## src/rtl/etc_pkg.sv

```systemverilog
// Shared definitions for the ETC pixel writer.
//   IMG_W_LOG2 / BLK_LOG2 : image and block-grid geometry (128x128 px, 32x32 blocks)
//   PIX_TOTAL             : pixels in one frame
//   etc_state_e           : writer FSM states
//   *_LSB                 : RGBA8888 field offsets within a 32-bit pixel word
package etc_pkg;

    localparam int unsigned IMG_W_LOG2 = 7;
    localparam int unsigned BLK_LOG2   = 5;
    localparam int unsigned PIX_TOTAL  = 16384;
    localparam int unsigned CNT_W      = 15;

    localparam int unsigned R_LSB = 24;
    localparam int unsigned G_LSB = 16;
    localparam int unsigned B_LSB = 8;
    localparam int unsigned A_LSB = 0;

    typedef enum logic [1:0] {
        IDLE  = 2'd0,
        WRITE = 2'd1,
        ACK   = 2'd2,
        DONE  = 2'd3
    } etc_state_e;

endpackage

```

## src/rtl/etc_pix_addr_gen.sv

```systemverilog
// Combinational framebuffer address generator.
//   blockX/blockY : block column/row index
//   pixIdx        : pixel within the 4x4 block, column-major (x=[3:2], y=[1:0]);
//                   the out-of-block flag (bit 4) is screened by the caller
//   fb_addr       : ((blockY*4+y) << IMG_W_LOG2) + blockX*4 + x, truncated
//   in_range      : both block indices lie inside the block grid
module etc_pix_addr_gen
    import etc_pkg::*;
#(
    parameter int unsigned IMG_W_LOG2 = etc_pkg::IMG_W_LOG2,
    parameter int unsigned BLK_LOG2   = etc_pkg::BLK_LOG2
) (
    input  logic [7:0]              blockX,
    input  logic [7:0]              blockY,
    input  logic [3:0]              pixIdx,
    output logic [2*IMG_W_LOG2-1:0] fb_addr,
    output logic                    in_range
);

    localparam int unsigned AW = 2 * IMG_W_LOG2;

    logic [31:0] row_w;
    logic [31:0] col_w;

    always_comb begin
        row_w    = (32'(blockY) << 2) + 32'(pixIdx[1:0]);
        col_w    = (32'(blockX) << 2) + 32'(pixIdx[3:2]);
        fb_addr  = AW'((row_w << IMG_W_LOG2) + col_w);
        in_range = (32'(blockX) < (32'd1 << BLK_LOG2)) &&
                   (32'(blockY) < (32'd1 << BLK_LOG2));
    end

endmodule

```

## src/rtl/etc_pixel_writer.sv

```systemverilog
// Writes decoded ETC pixels into a linear framebuffer, one pixel per 3 cycles.
//   sclk, rsrt          : clock, synchronous active-high reset
//   valid, blockX/Y,    : decoded pixel and its block/pixel coordinates
//   pixIdx, pixel_in
//   write_finish        : one-cycle acknowledge after the write cycle
//   fb_we/fb_addr/fb_din: framebuffer write port (one cycle per pixel)
//   frame_done          : sticky, every in-range pixel of the frame written
//   range_err           : sticky, an out-of-grid block pixel was dropped
module etc_pixel_writer
    import etc_pkg::*;
#(
    parameter int unsigned IMG_W_LOG2 = etc_pkg::IMG_W_LOG2,
    parameter int unsigned BLK_LOG2   = etc_pkg::BLK_LOG2
) (
    input  logic                    sclk,
    input  logic                    rsrt,
    input  logic                    valid,
    input  logic [7:0]              blockX,
    input  logic [7:0]              blockY,
    input  logic [4:0]              pixIdx,
    input  logic [31:0]             pixel_in,
    output logic                    write_finish,
    output logic                    fb_we,
    output logic [2*IMG_W_LOG2-1:0] fb_addr,
    output logic [31:0]             fb_din,
    output logic                    frame_done,
    output logic                    range_err
);

    localparam int unsigned AW = 2 * IMG_W_LOG2;

    etc_state_e        state_q, state_d;
    logic              write_finish_q, write_finish_d;
    logic              fb_we_q, fb_we_d;
    logic [AW-1:0]     fb_addr_q, fb_addr_d;
    logic [31:0]       fb_din_q, fb_din_d;
    logic              frame_done_q, frame_done_d;
    logic              range_err_q, range_err_d;
    logic              inrange_q, inrange_d;
    logic [CNT_W-1:0]  pix_cnt_q, pix_cnt_d;

    logic [AW-1:0]     addr_w;
    logic              in_range_w;

    etc_pix_addr_gen #(
        .IMG_W_LOG2 (IMG_W_LOG2),
        .BLK_LOG2   (BLK_LOG2)
    ) u_addr_gen (
        .blockX   (blockX),
        .blockY   (blockY),
        .pixIdx   (pixIdx[3:0]),
        .fb_addr  (addr_w),
        .in_range (in_range_w)
    );

    always_comb begin
        state_d        = state_q;
        write_finish_d = 1'b0;
        fb_we_d        = 1'b0;
        fb_addr_d      = fb_addr_q;
        fb_din_d       = fb_din_q;
        frame_done_d   = frame_done_q;
        range_err_d    = range_err_q;
        inrange_d      = inrange_q;
        pix_cnt_d      = pix_cnt_q;

        unique case (state_q)
            IDLE: begin
                if (valid && !pixIdx[4] && !frame_done_q) begin
                    fb_addr_d = addr_w;
                    fb_din_d  = pixel_in;
                    inrange_d = in_range_w;
                    // fb_we is registered here so it is high exactly during WRITE
                    fb_we_d   = in_range_w;
                    state_d   = WRITE;
                end
            end
            WRITE: begin
                write_finish_d = 1'b1;
                if (!inrange_q) begin
                    range_err_d = 1'b1;
                end
                state_d = ACK;
            end
            ACK: begin
                if (inrange_q) begin
                    pix_cnt_d = pix_cnt_q + 1'b1;
                end
                // counter MSB marks PIX_TOTAL reached
                if (pix_cnt_d[CNT_W-1]) begin
                    frame_done_d = 1'b1;
                    state_d      = DONE;
                end else begin
                    state_d = IDLE;
                end
            end
            DONE: begin
                state_d = DONE;
            end
            default: begin
                state_d = IDLE;
            end
        endcase
    end

    always_ff @(posedge sclk) begin
        if (rsrt) begin
            state_q        <= IDLE;
            write_finish_q <= 1'b0;
            fb_we_q        <= 1'b0;
            fb_addr_q      <= '0;
            fb_din_q       <= '0;
            frame_done_q   <= 1'b0;
            range_err_q    <= 1'b0;
            inrange_q      <= 1'b0;
            pix_cnt_q      <= '0;
        end else begin
            state_q        <= state_d;
            write_finish_q <= write_finish_d;
            fb_we_q        <= fb_we_d;
            fb_addr_q      <= fb_addr_d;
            fb_din_q       <= fb_din_d;
            frame_done_q   <= frame_done_d;
            range_err_q    <= range_err_d;
            inrange_q      <= inrange_d;
            pix_cnt_q      <= pix_cnt_d;
        end
    end

    assign write_finish = write_finish_q;
    assign fb_we        = fb_we_q;
    assign fb_addr      = fb_addr_q;
    assign fb_din       = fb_din_q;
    assign frame_done   = frame_done_q;
    assign range_err    = range_err_q;

endmodule
```

## config.mk

```make
export PLATFORM = asap7
export DESIGN_NAME = etc_pixel_writer
export DESIGN_NICKNAME = d
export VERILOG_FILES = /design/src/rtl/etc_pkg.sv /design/src/rtl/etc_pix_addr_gen.sv /design/src/rtl/etc_pixel_writer.sv
export SDC_FILE = /design/constraint.sdc
export NUM_CORES = 1
export LEC_CHECK = 0
export ABC_CLOCK_PERIOD_IN_PS = 450
export BUFFER_PORTS_ARGS = -buffer_cell BUFx4_ASAP7_75t_R
export CAP_MARGIN = 10
export CORE_MARGIN = 1
export CORE_UTILIZATION = 50
export CORNER = TC
export CTS_CLUSTER_DIAMETER = 50
export DETAILED_ROUTE_END_ITERATION = 8
export PLACE_DENSITY = 0.85
export SYNTH_ARGS = -nofsm -noshare
export SYNTH_HDL_FRONTEND = slang
export SYNTH_HIERARCHICAL = 1
export SYNTH_MINIMUM_KEEP_SIZE = 0
export SYNTH_SLANG_ARGS = --single-unit
export TNS_END_PERCENT = 20
```

## constraint.sdc

```tcl
# times in ps, capacitances in fF
create_clock -name sclk -period 450 [get_ports sclk]
set_clock_uncertainty 15 [all_clocks]
set_input_delay 67.5 -clock sclk [delete_from_list [all_inputs] [get_ports sclk]]
set_output_delay 67.5 -clock sclk [all_outputs]
set_load 2 [all_outputs]
```

## Word level (Yosys, flattened, before mapping)

Cells that the tools add are included.

| storage, ports and cells | value |
|---|---|
| register bits | 68 |
| input port bits | 56 |
| output and inout port bits | 50 |
| logic and storage cells | 41 |

| operators by class | value |
|---|---|
| $add $sub $neg | 4 |
| order comparisons | 2 |
| equality and inequality tests | 5 |
| multiplexer cells | 6 |
| bitwise operators | 3 |
| reductions and logical operators | 11 |

Operator list:

| operator | number |
|---|---|
| $mux W15 | 2 |
| $lt A8 B6 Y1 const B | 2 |
| $add A15 B1 Y15 const B | 1 |
| $add A14 B14 Y14 | 1 |
| $add A10 B2 Y11 | 1 |
| $pmux W2 S4 | 1 |
| $reduce_and A2 Y1 | 4 |
| $add A7 B2 Y7 | 1 |
| $eq A2 B2 Y1 const B | 2 |
| $mux W2 | 2 |
| $ne A2 B2 Y1 const B | 2 |
| $logic_and A1 B1 Y1 | 3 |
| $not A1 Y1 | 3 |
| $reduce_or A3 Y1 | 1 |
| $eq A2 B1 Y1 const B | 1 |
| $logic_not A1 Y1 | 2 |
| $logic_not A2 Y1 | 1 |
| $mux W1 | 1 |

## Depth between registers and ports, before layout

Gate-level depths: netlist of the first run.

| logic depth | value |
|---|---|
| depth after elaboration | 5 |
| mapped depth | 7 |
| depth with buffers taken out | 7 |

## By module

Netlist of the first run, hierarchy kept.

By module, submodules not included:

| module | times used | cells an instance | area an instance (um2) | seq. area each (um2) |
|---|---|---|---|---|
| etc_pixel_writer | 1 | 313 | 41.640 | 19.829 |
| etc_pix_addr_gen | 1 | 36 | 3.703 | 0.000 |

## Worst setup path before layout of the first run

No wires, ideal clock.

| timing path | value |
|---|---|
| kind | register -> register |
| start | register state_q[0] |
| end | register fb_din_q[10], in the netlist fb_din[10] |
| setup time | 20.1 ps |
| arrival time | 240.5 ps |
| data required time | 414.9 ps |
| setup slack | 174.4 ps |
| stages on the path, launching flop included | 7 |
| buffers on the path | 2 |
| period minus slack after synthesis | 275.6 ps |
| cells stage by stage | DFFHQNx1 -> INVx2 -> OR5x1 -> BUFx6f -> BUFx12f -> NAND2x1 -> OA211x2 |

| between the ends | value |
|---|---|
| longest elaborated chain between the ends | 2 |

RTL lines:

| what | line | text |
|---|---|---|
| start: declaration | etc_pixel_writer.sv:32 | `etc_state_e state_q, state_d;` |
| start signal: assignment | etc_pixel_writer.sv:118 | `state_q <= state_d;` |
| $logic_not A2 Y1 | etc_pixel_writer.sv:67 | `unique case (state_q)` |
| $reduce_and A2 Y1 (no line) | n/a |  |
| end signal: assignment | etc_pixel_writer.sv:122 | `fb_din_q <= fb_din_d;` |
| end: declaration | etc_pixel_writer.sv:36 | `logic [31:0] fb_din_q, fb_din_d;` |

Every way passes these cells.
A chain may end at the register's enable or synchronous reset.

## Final worst setup path of the first run

| timing path | value |
|---|---|
| start | register state_q[1] |
| end | register fb_din_q[2], in the netlist fb_din[2] |

Same word-level chain as after synthesis.

==> results of run 1 <==
metal layers:
layer,track usage,vias up,share of wire
M1,-,1320,-
M2,0.186,1649,0.39
M3,0.144,205,0.44
M4,0.0290,65,0.10
M5,0.0420,0,0.071
M6,0,0,0
M7,0,-,0
logic make-up after synthesis:
family / Yosys count / synth area share
compound gates: 68 / 0.179
xor+xnor: 11 / 0.0402
fa+ha+maj: 2 / 0.00740
buf+inv: 93 / 0.121
flops: 68 / 0.437
simple gates: 107 / 0.215
how the worst max path moves through the flow:
stage / end / slack (ps) / depth (start not counted) / start
finish: fb_din[2] / 101 / 5 / state_q[1]
detailed placement: fb_addr[1] / 117 / 5 / state_q[1]
floorplan: fb_din[10] / 174 / 6 / state_q[0]
CTS: fb_addr[2] / 115 / 5 / state_q[1]
global route: fb_addr[3] / 97 / 5 / state_q[1]
global placement: fb_addr[5] / 125 / 5 / state_q[1]
registers in the layout, summed over array words and instances, names as in the netlist:
signal and cells:
fb_addr 14, pix_cnt_q 15, fb_din 32, fb_we 1, frame_done 1, range_err 1, inrange_q 1, state_q 2
write_finish 1
metrics by stage:
stage,cells,area [µm²],setup slack [ps],total power [µW]
6_report,513,57.2,101,385
5_1_grt,513,57.2,97.3,396
4_1_cts,513,57.2,115,386
3_3_place_gp,497,55.8,125,284
2_1_floorplan,349,45.3,174,254
3_5_place_dp,497,55.8,117,285
placed cells by master (no fill, tap or decap), types with 4 or more instances in the layout:
cell type  count
AND2x2         7
AND3x1        11
BUFx2         11
BUFx4        105
DFFHQNx1      68
INVx1         63
NAND2x1       51
NOR2x1         8
OA211x2       49
OA21x2         4
OAI21x1        5
OR2x2          4
OR3x1          8
OR4x1         10
XOR2x2         6
final cells by class:
cell class	instances	area (µm²)	share of cell area
multi-input combinational	188	20.0	0.350
sequential	68	19.8	0.347
timing repair buffer	109	11.1	0.194
inverter	64	2.81	0.0492
tap	68	1.98	0.0347
clock buffer	13	1.21	0.0212
clock inverter	3	0.219	0.00382
cells in the mapped netlist:
library cell	n
AO32x1	1
AO21x1	2
AND5x1	1
OAI21x1	5
OA21x2	4
XOR2x1	3
XNOR2x2	1
BUFx6f	1
OA211x2	49
INVx2	1
FAx1	1
MAJx2	1
AND2x2	7
BUFx3	8
NAND2x1	51
INVx1	63
XNOR2x1	1
OR5x1	3
XOR2x2	6
AND4x1	3
BUFx2	18
AOI211x1	1
NOR2x1	8
OA31x2	1
AND3x1	11
AO221x1	3
OR2x2	4
OR4x1	10
DFFHQNx1	68
NOR3x1	1
BUFx12f	2
AO22x2	2
OR3x1	8
power by group through the flow:
stage / Combinational (µW) / Clock (µW) / Sequential, µW
2_1_floorplan: 48.3 / 0 / 206
4_1_cts: 78.2 / 109 / 199
3_5_place_dp: 77.8 / 0 / 207
6_report: 77.7 / 108 / 199
3_3_place_gp: 76.7 / 0 / 207
5_1_grt: 81.3 / 115 / 200
==> impl_summary.txt, run 1 <==
----------------------------------------------------
[Clocking]
  Clk sinks ... 68
  Root Buffer ... BUFx2
  Number of H-tree levels ... 3
  Count of cells resized by post-cts repair ... 0
  Clock network latency to the later pin of the worst-skew pair ... about 64 ps
  Cts bufs inserted ... 9
  Maximum buffer depth of the clock tree ... 2
  TritonCTS clock tree ... built
  CTS Hold Buffers Added ... 0
  Clock-pin slew on the worst setup and hold paths ... around 33 ps
  Postcts setup bufs ... 0

[Global routing]
  Aggregate global routing overflow ... 0
  Total routing usage reported by global routing ... 0.0810
  First-pass GRT wire length ... 1.42 mm
  Via count of the first global-routing pass ... roughly 3200
  Maximum number of pins on one net before global-route repair ... 77

[Logic synthesis]
  #FFs+latches synth ... 68
  Combined area of all synthesized cells ... around 45 µm²
  Post-synthesis cell count ... approximately 350
  Library cells used by synthesis ... 33
  Mapped Nets ... 406
  Area share of the largest cell type after synthesis ... 0.437
  Mean area per synthesized cell ... around 0.13 µm²
  Yosys warning total ... 33
  Leading cell types by total area after synthesis ... DFFHQNx1 44%, OA211x2 13%, NAND2x1 9.8%, INVx1 6.1%, BUFx2 2.9%
  Sequential cell area fraction in the yosys report ... 0.437
  Post-synthesis cell type with the largest combined area ... DFFHQNx1

[Routing]
  DRC ... 0
  Number of vias after detailed routing ... ~3200
  Starting DRC count in detailed routing ... between 150 and 200
  Routed Wire Length ... roughly 860 µm
  M4 wire len ... roughly 90 µm
  Drt wl/cell ... ~1.7 µm
  Length of routed wiring on M2 ... ~340 µm
  First-pass DRT Iterations ... 2
  DR WL M3 ... roughly 380 µm
  Drt via density ... between 6 and 7
  Post-route ant nets ... 0

[Power]
  Switching power ... 102 µW
  Clock share of power ... 0.280
  Sequential group share of total power ... 0.518
  Relative contribution of combinational cells to total power ... 0.202
  Leakage power ... between 0.05 and 0.06 µW
  Internal power ... 283 µW
  Sw frac ... 0.264
  Maximum vdd ir drop ... 1850 µV
  Pwr/cell area ... approximately 6700 nW/µm²

[STA]
  Final number of hold-violating endpoints ... 0
  Rel. slew slack ... 0.572
  Final setup violation count ... 0
  Setup repair after global routing missed its margin ... no
  Slew at the pin closest to its max-slew limit ... about 140 ps
  Fin. max-slew vios ... 0
  Final Hold Slack ... around 8.5 ps
  Max frequency ... 2870 MHz
  Final min period ... around 350 ps
  Post-route setup TNS ... 0 ps
  Final worst-path cycle share ... 0.775

[Die]
  Initial standard-cell utilization of the core ... 0.523
  Die span in y ... between 10 and 15 µm
  Total Die Area ... between 100 and 150 µm²
  Top-level port count ... 106
  Std-Cell Rows ... 34
  Area of the core ... roughly 87 µm²
  Die X-Extent ... around 12 µm

[Setup path]
  FF-to-FF setup slack ... roughly 100 ps
  Cell type group with the largest total delay on the critical path ... flip-flops
  Worst Reg2Reg Path Length in Cells ... 5
  Sum of buffers and inverters on the critical path ... 2
  Launching point of the worst reg2reg path ... state_q[1]
  Worst r2r dst ... fb_din[2]
  Critical Path, Cell by Cell ... INVx1 -> OR5x1 -> BUFx6f -> NAND2x1 -> OA211x2
  Data required time at the worst endpoint ... a little under 500 ps
  Worst EP arrival ... about 380 ps
  Crit path kind ... flip-flop to flip-flop
  Delay of the slowest critical-path stage ... around 100 ps
  Kind of capture point of the worst setup path ... flip-flop
  Crit path max-delay cell type ... DFFHQNx1
  Maximum net fanout on the critical path ... 76
  Startpoint type of the worst setup path ... flip-flop

[Worst hold path]
  Number of cells traversed by the worst hold path ... 2
  Start point of the worst hold path ... rsrt
  Class of the most critical hold timing path ... input port to flip-flop
  Min-Delay Endpoint ... pix_cnt_q[11]

[Final layout]
  # diodes ... 0
  Area added between synthesis and finish ... 26.1%
  Fraction of final layout cells with drive strength greater than 1 ... 0.452
  Fill cell count ... about 460
  Utilization after layout ... 0.659
  Number of nets in the layout ... between 400 and 500

[Placement]
  RD Place Congestion ... 0.505
  Placed wire-length estimate after detailed placement ... roughly 660 µm
  Count of input and output buffers ... roughly 110

[Run]
  Max-Cap Viols ... 0

[Run status]
  Result of the run ... completed

----------------------------------------------------
Power figures use the tool's default switching activity.
==> run 2, diff against run 1 <==
ABC_CLOCK_PERIOD_IN_PS = 290   (was 450)
CORE_UTILIZATION = 48   (was 50)
clock period = 290 ps   (was 450 ps; I/O delays follow)
==> run 2 against run 1 <==
Net effect:
- first-iteration DRC count fell by 42%
- cell count is 11% higher
- register-to-register slack worse by 91 ps
- critical endpoint is now pix_cnt_q[6]
- die area increased by 3.4%
- critical path type unchanged
- flip-flop and latch count unchanged
- combinational power is 75% higher
- largest cell class unchanged
- sequential share of layout area shrank 3.0 points
- highest routed layer unchanged
- cell area increased by 9.5%
==> impl_summary.txt, run 2 (synthesis results as in run 1) <==
----------------------------------------------------
[Run status]
  Result of the run ... completed

[Global routing]
  First-pass GRT wire length ... 1.48 mm (+4.3%)
  Via count of the first global-routing pass ... 3289 (+4.0%)
  Total routing usage reported by global routing ... 0.0823 (+0.00132)
  Aggregate global routing overflow ... 0 (unchanged)
  Maximum number of pins on one net before global-route repair ... 50 (-35%)

[Routing]
  Drt via density ... 6.12 (-3.0%)
  Drt wl/cell ... 1.62 µm (-4.1%)
  Starting DRC count in detailed routing ... 97 (-42%)
  Post-route ant nets ... 0 (unchanged)
  DRC ... 0 (unchanged)
  First-pass DRT Iterations ... 4 (+2)
  Routed Wire Length ... 919 µm (+6.4%)
  Number of vias after detailed routing ... 3484 (+7.6%)

[Clocking]
  Root Buffer ... BUFx2
  Clk sinks ... 68 (unchanged)
  Clock network latency to the later pin of the worst-skew pair ... 62 ps (about the same)
  TritonCTS clock tree ... built
  Maximum buffer depth of the clock tree ... 2 (unchanged)
  Cts bufs inserted ... 9 (unchanged)
  Number of H-tree levels ... 3 (unchanged)
  Clock-pin slew on the worst setup and hold paths ... 34 ps (about the same)

[Setup path]
  Critical Path, Cell by Cell ... OR4x1 -> OR4x1 -> XOR2x2 -> AND2x2
  Startpoint type of the worst setup path ... flip-flop
  Maximum net fanout on the critical path ... 7 (-91%)
  Delay of the slowest critical-path stage ... 67 ps (-31 ps)
  Cell type group with the largest total delay on the critical path ... simple AND/OR/NAND/NOR gates
  Crit path max-delay cell type ... OR4x1
  Worst EP arrival ... 316 ps (-69 ps)
  Data required time at the worst endpoint ... 326 ps (-160 ps)
  Sum of buffers and inverters on the critical path ... 0 (-2)
  Critical Path Most Common Cell ... OR4x1
  Crit path kind ... flip-flop to flip-flop
  Kind of capture point of the worst setup path ... flip-flop
  FF-to-FF setup slack ... 10 ps (-91 ps)

[STA]
  Final setup violation count ... 0 (unchanged)
  Final number of hold-violating endpoints ... 0 (unchanged)
  Rel. slew slack ... 0.816 (+0.244)
  Fin. max-slew vios ... 0 (unchanged)
  Final worst-path cycle share ... 0.964 (+0.189)
  Max frequency ... 3580 MHz (+25%)
  Setup repair after global routing missed its margin ... no
  Slew at the pin closest to its max-slew limit ... 59.0 ps (-78.1 ps)
  Final Hold Slack ... 7.50 ps (-0.991 ps)
  Post-route setup TNS ... 0 ps (unchanged)
  Final min period ... 280 ps (-69.1 ps)

[Placement]
  RD Place Congestion ... 0.521 (+3.1%)
  Placed wire-length estimate after detailed placement ... 664 µm (+0.79%)
  Count of input and output buffers ... 105 (unchanged)

[Final layout]
  # diodes ... 0 (unchanged)
  Fraction of final layout cells with drive strength greater than 1 ... 0.511 (+0.0593)
  Most frequent standard cell in the layout excluding fill and tap cells ... BUFx4
  Flip-flop count of the largest register after layout ... 32 (unchanged)
  Area added between synthesis and finish ... 38.1%
  Commonest cells after routing, fill and taps aside ... 105 x BUFx4, 68 x DFFHQNx1, 63 x INVx1, 51 x NAND2x1, 51 x BUFx2
  Number of nets in the layout ... 552 (+11%)
  Fill cell count ... 410 (-10%)

[Die]
  Total Die Area ... 137 µm² (+3.4%)
  Std-Cell Rows ... 35 (+2.9%)
  Die span in y ... 11.7 µm (+1.7%)
  Die X-Extent ... 11.7 µm (+1.7%)
  Initial standard-cell utilization of the core ... 0.496 (-0.0263)
  Top-level port count ... 106 (unchanged)
  Area of the core ... 91.3 µm² (+5.3%)

[Power]
  Leakage power ... 0.0603 µW (+14%)
  Maximum vdd ir drop ... 4900 µV (+170%)
  Power Total ... 687 µW (+79%)
  Pwr/cell area ... 11000 nW/µm² (+63%)

[Run]
  Max-Cap Viols ... 0 (unchanged)

[Worst hold path]
  Class of the most critical hold timing path ... input port to flip-flop

----------------------------------------------------
-- run 2: cell types whose count changed in the layout (fill, tap and decap cells not counted) --
cell    before  now
BUFx24       0    2
BUFx3        3   11
BUFx2       11   51
BUFx6f       1    7
INVx3        3    0
BUFx10       2    3
-- run 2: path summary, 6_finish.rpt --
| check | cells after the start | from | end |
|---|---|---|---|
| worst max-delay path | 4 | pix_cnt_q[2] | pix_cnt_q[6] |
| worst max register to register | 4 | pix_cnt_q[2] | pix_cnt_q[6] |
| worst min-delay path | 3 | blockY[4] | fb_addr[13] |
| worst min register to register | 2 | range_err | range_err |
-- run 2: report_power, final --
group	switching, µW	internal, µW
Clock	97.0	146
Sequential	10.9	297
Combinational	54.1	82.2
Total	162	525
-- run 2: layer usage --
layer | vias to the layer above | wire length [µm] | track usage
M1 | 1428 | - | -
M2 | 1763 | 354 | 0.185
M3 | 223 | 414 | 0.156
M4 | 70 | 96 | 0.0338
M5 | 0 | 53 | 0.0298
M6 | 0 | 0 | 0
M7 | - | 0 | 0
-- run 2: cell type report --
type	count	area, µm²	share of cell area
flip-flops and latches	68	19.8	0.317
multi-input cells	188	20.0	0.320
clock buffers	15	2.22	0.0354
inverters	64	2.81	0.0449
well taps	70	2.04	0.0326
repair buffers	164	15.7	0.251
-- run 2: worst min-delay path: cells and delay by family --
kind / cells / cell delay [ps]
compound gates: 1 / 30
xor+xnor: 1 / 8
buf+inv: 1 / 20
-- run 2: through the flow --
step	cell area [µm²]	setup slack [ps]	instances	utilization
global placement	57.4	18.4	513	0.628
floorplan	45.3	14.4	349	-
detailed placement	57.4	14.2	513	0.628
CTS	62.0	11.4	561	0.679
global route	62.6	5.92	569	0.685
finish	62.6	10.3	569	0.685
-- run 2: timing repair --
action | in CTS | in global routing
setup buffers | 0 | 0
hold buffers | 33 | 8
gates resized for setup | 0 | 0
hold endpoints to repair | 32 | 8
endpoints found under the setup margin | 0 | 0
==> run 3, diff against run 2 <==
BUFFER_PORTS_ARGS = -buffer_cell BUFx2_ASAP7_75t_R   (was -buffer_cell BUFx4_ASAP7_75t_R)
CORE_MARGIN = 2.5   (was 1)
==> run 3 against run 2 <==
Net effect:
- sequential power hardly changed
- worst setup slack worse by 5.1 ps
- clock power shrank 27%
- via count increased by 0.34%
- hold slack lost 1.4 ps
- fmax fell by 1.8%
- first-iteration DRC count fell by 2.1%
==> impl_summary.txt, run 3 (synthesis results as in run 1) <==
----------------------------------------------------
[Die]
  Total Die Area ... 217 µm² (+58%)
  Area of the core ... 91.3 µm² (unchanged)
  Initial standard-cell utilization of the core ... 0.496 (unchanged)
  Die X-Extent ... 14.7 µm (+26%)
  Std-Cell Rows ... 35 (unchanged)
  Die span in y ... 14.7 µm (+26%)
  Top-level port count ... 106 (unchanged)

[Routing]
  Drt wl/cell ... 1.88 µm (+17%)
  Length of routed wiring on M2 ... 394 µm (+11%)
  Number of vias after detailed routing ... 3496 (+0.34%)
  M4 wire len ... 101 µm (+5.2%)
  Drt via density ... 6.09 (-0.53%)
  DR WL M3 ... 497 µm (+20%)
  Post-route ant nets ... 0 (unchanged)
  Starting DRC count in detailed routing ... 95 (-2.1%)
  DRC ... 0 (unchanged)
  First-pass DRT Iterations ... 4 (unchanged)
  Top Layer Used ... M5
  Routed Wire Length ... 1.08 mm (+18%)

[Run status]
  Result of the run ... completed

[Placement]
  RD Place Congestion ... 0.537 (+3.0%)
  Total placed cells including tap cells ... 514 (+0.19%)
  Placed wire-length estimate after detailed placement ... 843 µm (+27%)
  Post-Place Cell Area ... 54.4 µm² (-5.3%)
  Count of input and output buffers ... 105 (unchanged)

[Worst hold path]
  Start point of the worst hold path ... blockY[1]
  Number of cells traversed by the worst hold path ... 3 (unchanged)
  Class of the most critical hold timing path ... input port to flip-flop
  Min-Delay Endpoint ... fb_addr[10]

[Final layout]
  Area added between synthesis and finish ... 30.4%
  Number of nets in the layout ... 556 (+0.72%)
  # diodes ... 0 (unchanged)
  Non-Filler Cell Area, Final ... 59.1 µm² (-5.6%)
  Fraction of final layout cells with drive strength greater than 1 ... 0.516 (+0.00485)
  Commonest cells after routing, fill and taps aside ... 158 x BUFx2, 68 x DFFHQNx1, 63 x INVx1, 51 x NAND2x1, 49 x OA211x2
  Flip-flop count of the largest register after layout ... 32 (unchanged)
  Most frequent standard cell in the layout excluding fill and tap cells ... BUFx2
  Layout Cells excl Fill ... 574 (+0.88%)

[STA]
  Setup repair after global routing missed its margin ... no
  Rel. slew slack ... 0.713 (-0.103)
  Final setup violation count ... 0 (unchanged)
  Final min period ... 285 ps (+5.06 ps)
  Slew at the pin closest to its max-slew limit ... 91.8 ps (+32.8 ps)
  Final number of hold-violating endpoints ... 0 (unchanged)
  Post-route setup TNS ... 0 ps (unchanged)
  Max frequency ... 3510 MHz (-1.8%)
  Fin. max-slew vios ... 0 (unchanged)
  Final worst-path cycle share ... 0.982 (+0.0174)
  Final Hold Slack ... 6.05 ps (-1.45 ps)

[Power]
  Switching power ... 170 µW (+5.0%)
  Internal power ... 436 µW (-17%)
  Pwr/cell area ... 10300 nW/µm² (-6.4%)
  Leakage power ... 0.0525 µW (-13%)
  Maximum vdd ir drop ... 4070 µV (-17%)
  Sequential group share of total power ... 0.507 (+0.059)
  Relative contribution of combinational cells to total power ... 0.201 (+0.002)
  Clock share of power ... 0.292 (-0.061)
  Power Total ... 607 µW (-12%)
  Sw frac ... 0.280 (+0.0445)

[Clocking]
  Clk sinks ... 68 (unchanged)
  Clock-pin slew on the worst setup and hold paths ... 37 ps (+4 ps)
  Number of H-tree levels ... 3 (unchanged)
  Root Buffer ... BUFx2
  TritonCTS clock tree ... built
  Count of cells resized by post-cts repair ... 0 (unchanged)
  Maximum buffer depth of the clock tree ... 2 (unchanged)
  Postcts setup bufs ... 0 (unchanged)
  Clock network latency to the later pin of the worst-skew pair ... 63 ps (about the same)
  Cts bufs inserted ... 9 (unchanged)

[Global routing]
  Aggregate global routing overflow ... 0 (unchanged)
  Maximum number of pins on one net before global-route repair ... 23 (-54%)
  First-pass GRT wire length ... 1.67 mm (+13%)
  Via count of the first global-routing pass ... 3383 (+2.9%)
  Total routing usage reported by global routing ... 0.0599 (-0.0224)

[Run]
  Max-Cap Viols ... 0 (unchanged)

[Setup path]
  Critical Path Most Common Cell ... OR4x1
  Maximum net fanout on the critical path ... 7 (unchanged)
  Launching point of the worst reg2reg path ... pix_cnt_q[0]
  Worst r2r dst ... pix_cnt_q[6]
  Kind of capture point of the worst setup path ... flip-flop
  Startpoint type of the worst setup path ... flip-flop
  Crit path kind ... flip-flop to flip-flop
  Worst Reg2Reg Path Length in Cells ... 4 (unchanged)
  FF-to-FF setup slack ... 5 ps (-5 ps)
  Delay of the slowest critical-path stage ... 67 ps (about the same)
  Critical Path, Cell by Cell ... OR4x1 -> OR4x1 -> XOR2x2 -> AND2x2
  Worst EP arrival ... 320 ps (+5 ps)
  Crit path max-delay cell type ... DFFHQNx1
  Data required time at the worst endpoint ... 326 ps (about the same)

----------------------------------------------------
==> run 3: worst max path at each step <==
stage	slack, ps	start	endpoint	cells past startpoint
2_1_floorplan	14	state_q[0]	fb_din[10]	6
3_3_place_gp	15	pix_cnt_q[0]	pix_cnt_q[6]	4
3_5_place_dp	11	pix_cnt_q[0]	pix_cnt_q[6]	4
4_1_cts	8	pix_cnt_q[0]	pix_cnt_q[6]	4
5_1_grt	0.07	pix_cnt_q[0]	pix_cnt_q[6]	4
6_report	5	pix_cnt_q[0]	pix_cnt_q[6]	4
==> run 3: routing by layer <==
layer | vias up | global-route usage
M1 | 1436 | -
M2 | 1772 | 0.123
M3 | 219 | 0.116
M4 | 69 | 0.0221
M5 | 0 | 0.0322
M6 | 0 | 0
M7 | - | 0
==> run 3: layout make-up <==
| cell class | count | area [µm²] |
|---|---|---|
| Clock buffer | 12 | 1.18 |
| Clock inverter | 4 | 0.350 |
| Fill cell | 420 | 32.2 |
| Inverter | 64 | 2.81 |
| Multi-Input combinational cell | 188 | 20.0 |
| Sequential cell | 68 | 19.8 |
| Tap cell | 70 | 2.04 |
| Timing Repair Buffer | 168 | 12.9 |
==> run 3: metrics by stage <==
step | util | worst slack [ps]
2_1_floorplan | - | 14.4
3_3_place_gp | 0.595 | 15.3
3_5_place_dp | 0.595 | 10.6
4_1_cts | 0.646 | 7.77
5_1_grt | 0.647 | 0.0726
6_report | 0.647 | 5.25
==> run 3: repair_timing <==
action / CTS / global route
endpoints found under the setup margin: 0 / 0
hold buffers: 43 / 1
endpoints found under the hold margin: 42 / 1
==> run 3: worst max-delay path: cells and delay by family, from the launching register on <==
| family | cells | cell delay, ps |
|---|---|---|
| AND/OR/NAND/NOR | 3 | 146 |
| XOR/XNOR | 1 | 44 |
| flip-flops | 1 | 67 |
==> run 3: power groups by stage <==
stage	sequential, µW	combinational (µW)	clock, µW
floorplan	319	75.0	0
global placement	320	111	0
detailed placement	320	112	0
CTS	308	123	179
global route	308	129	188
finish	308	122	177
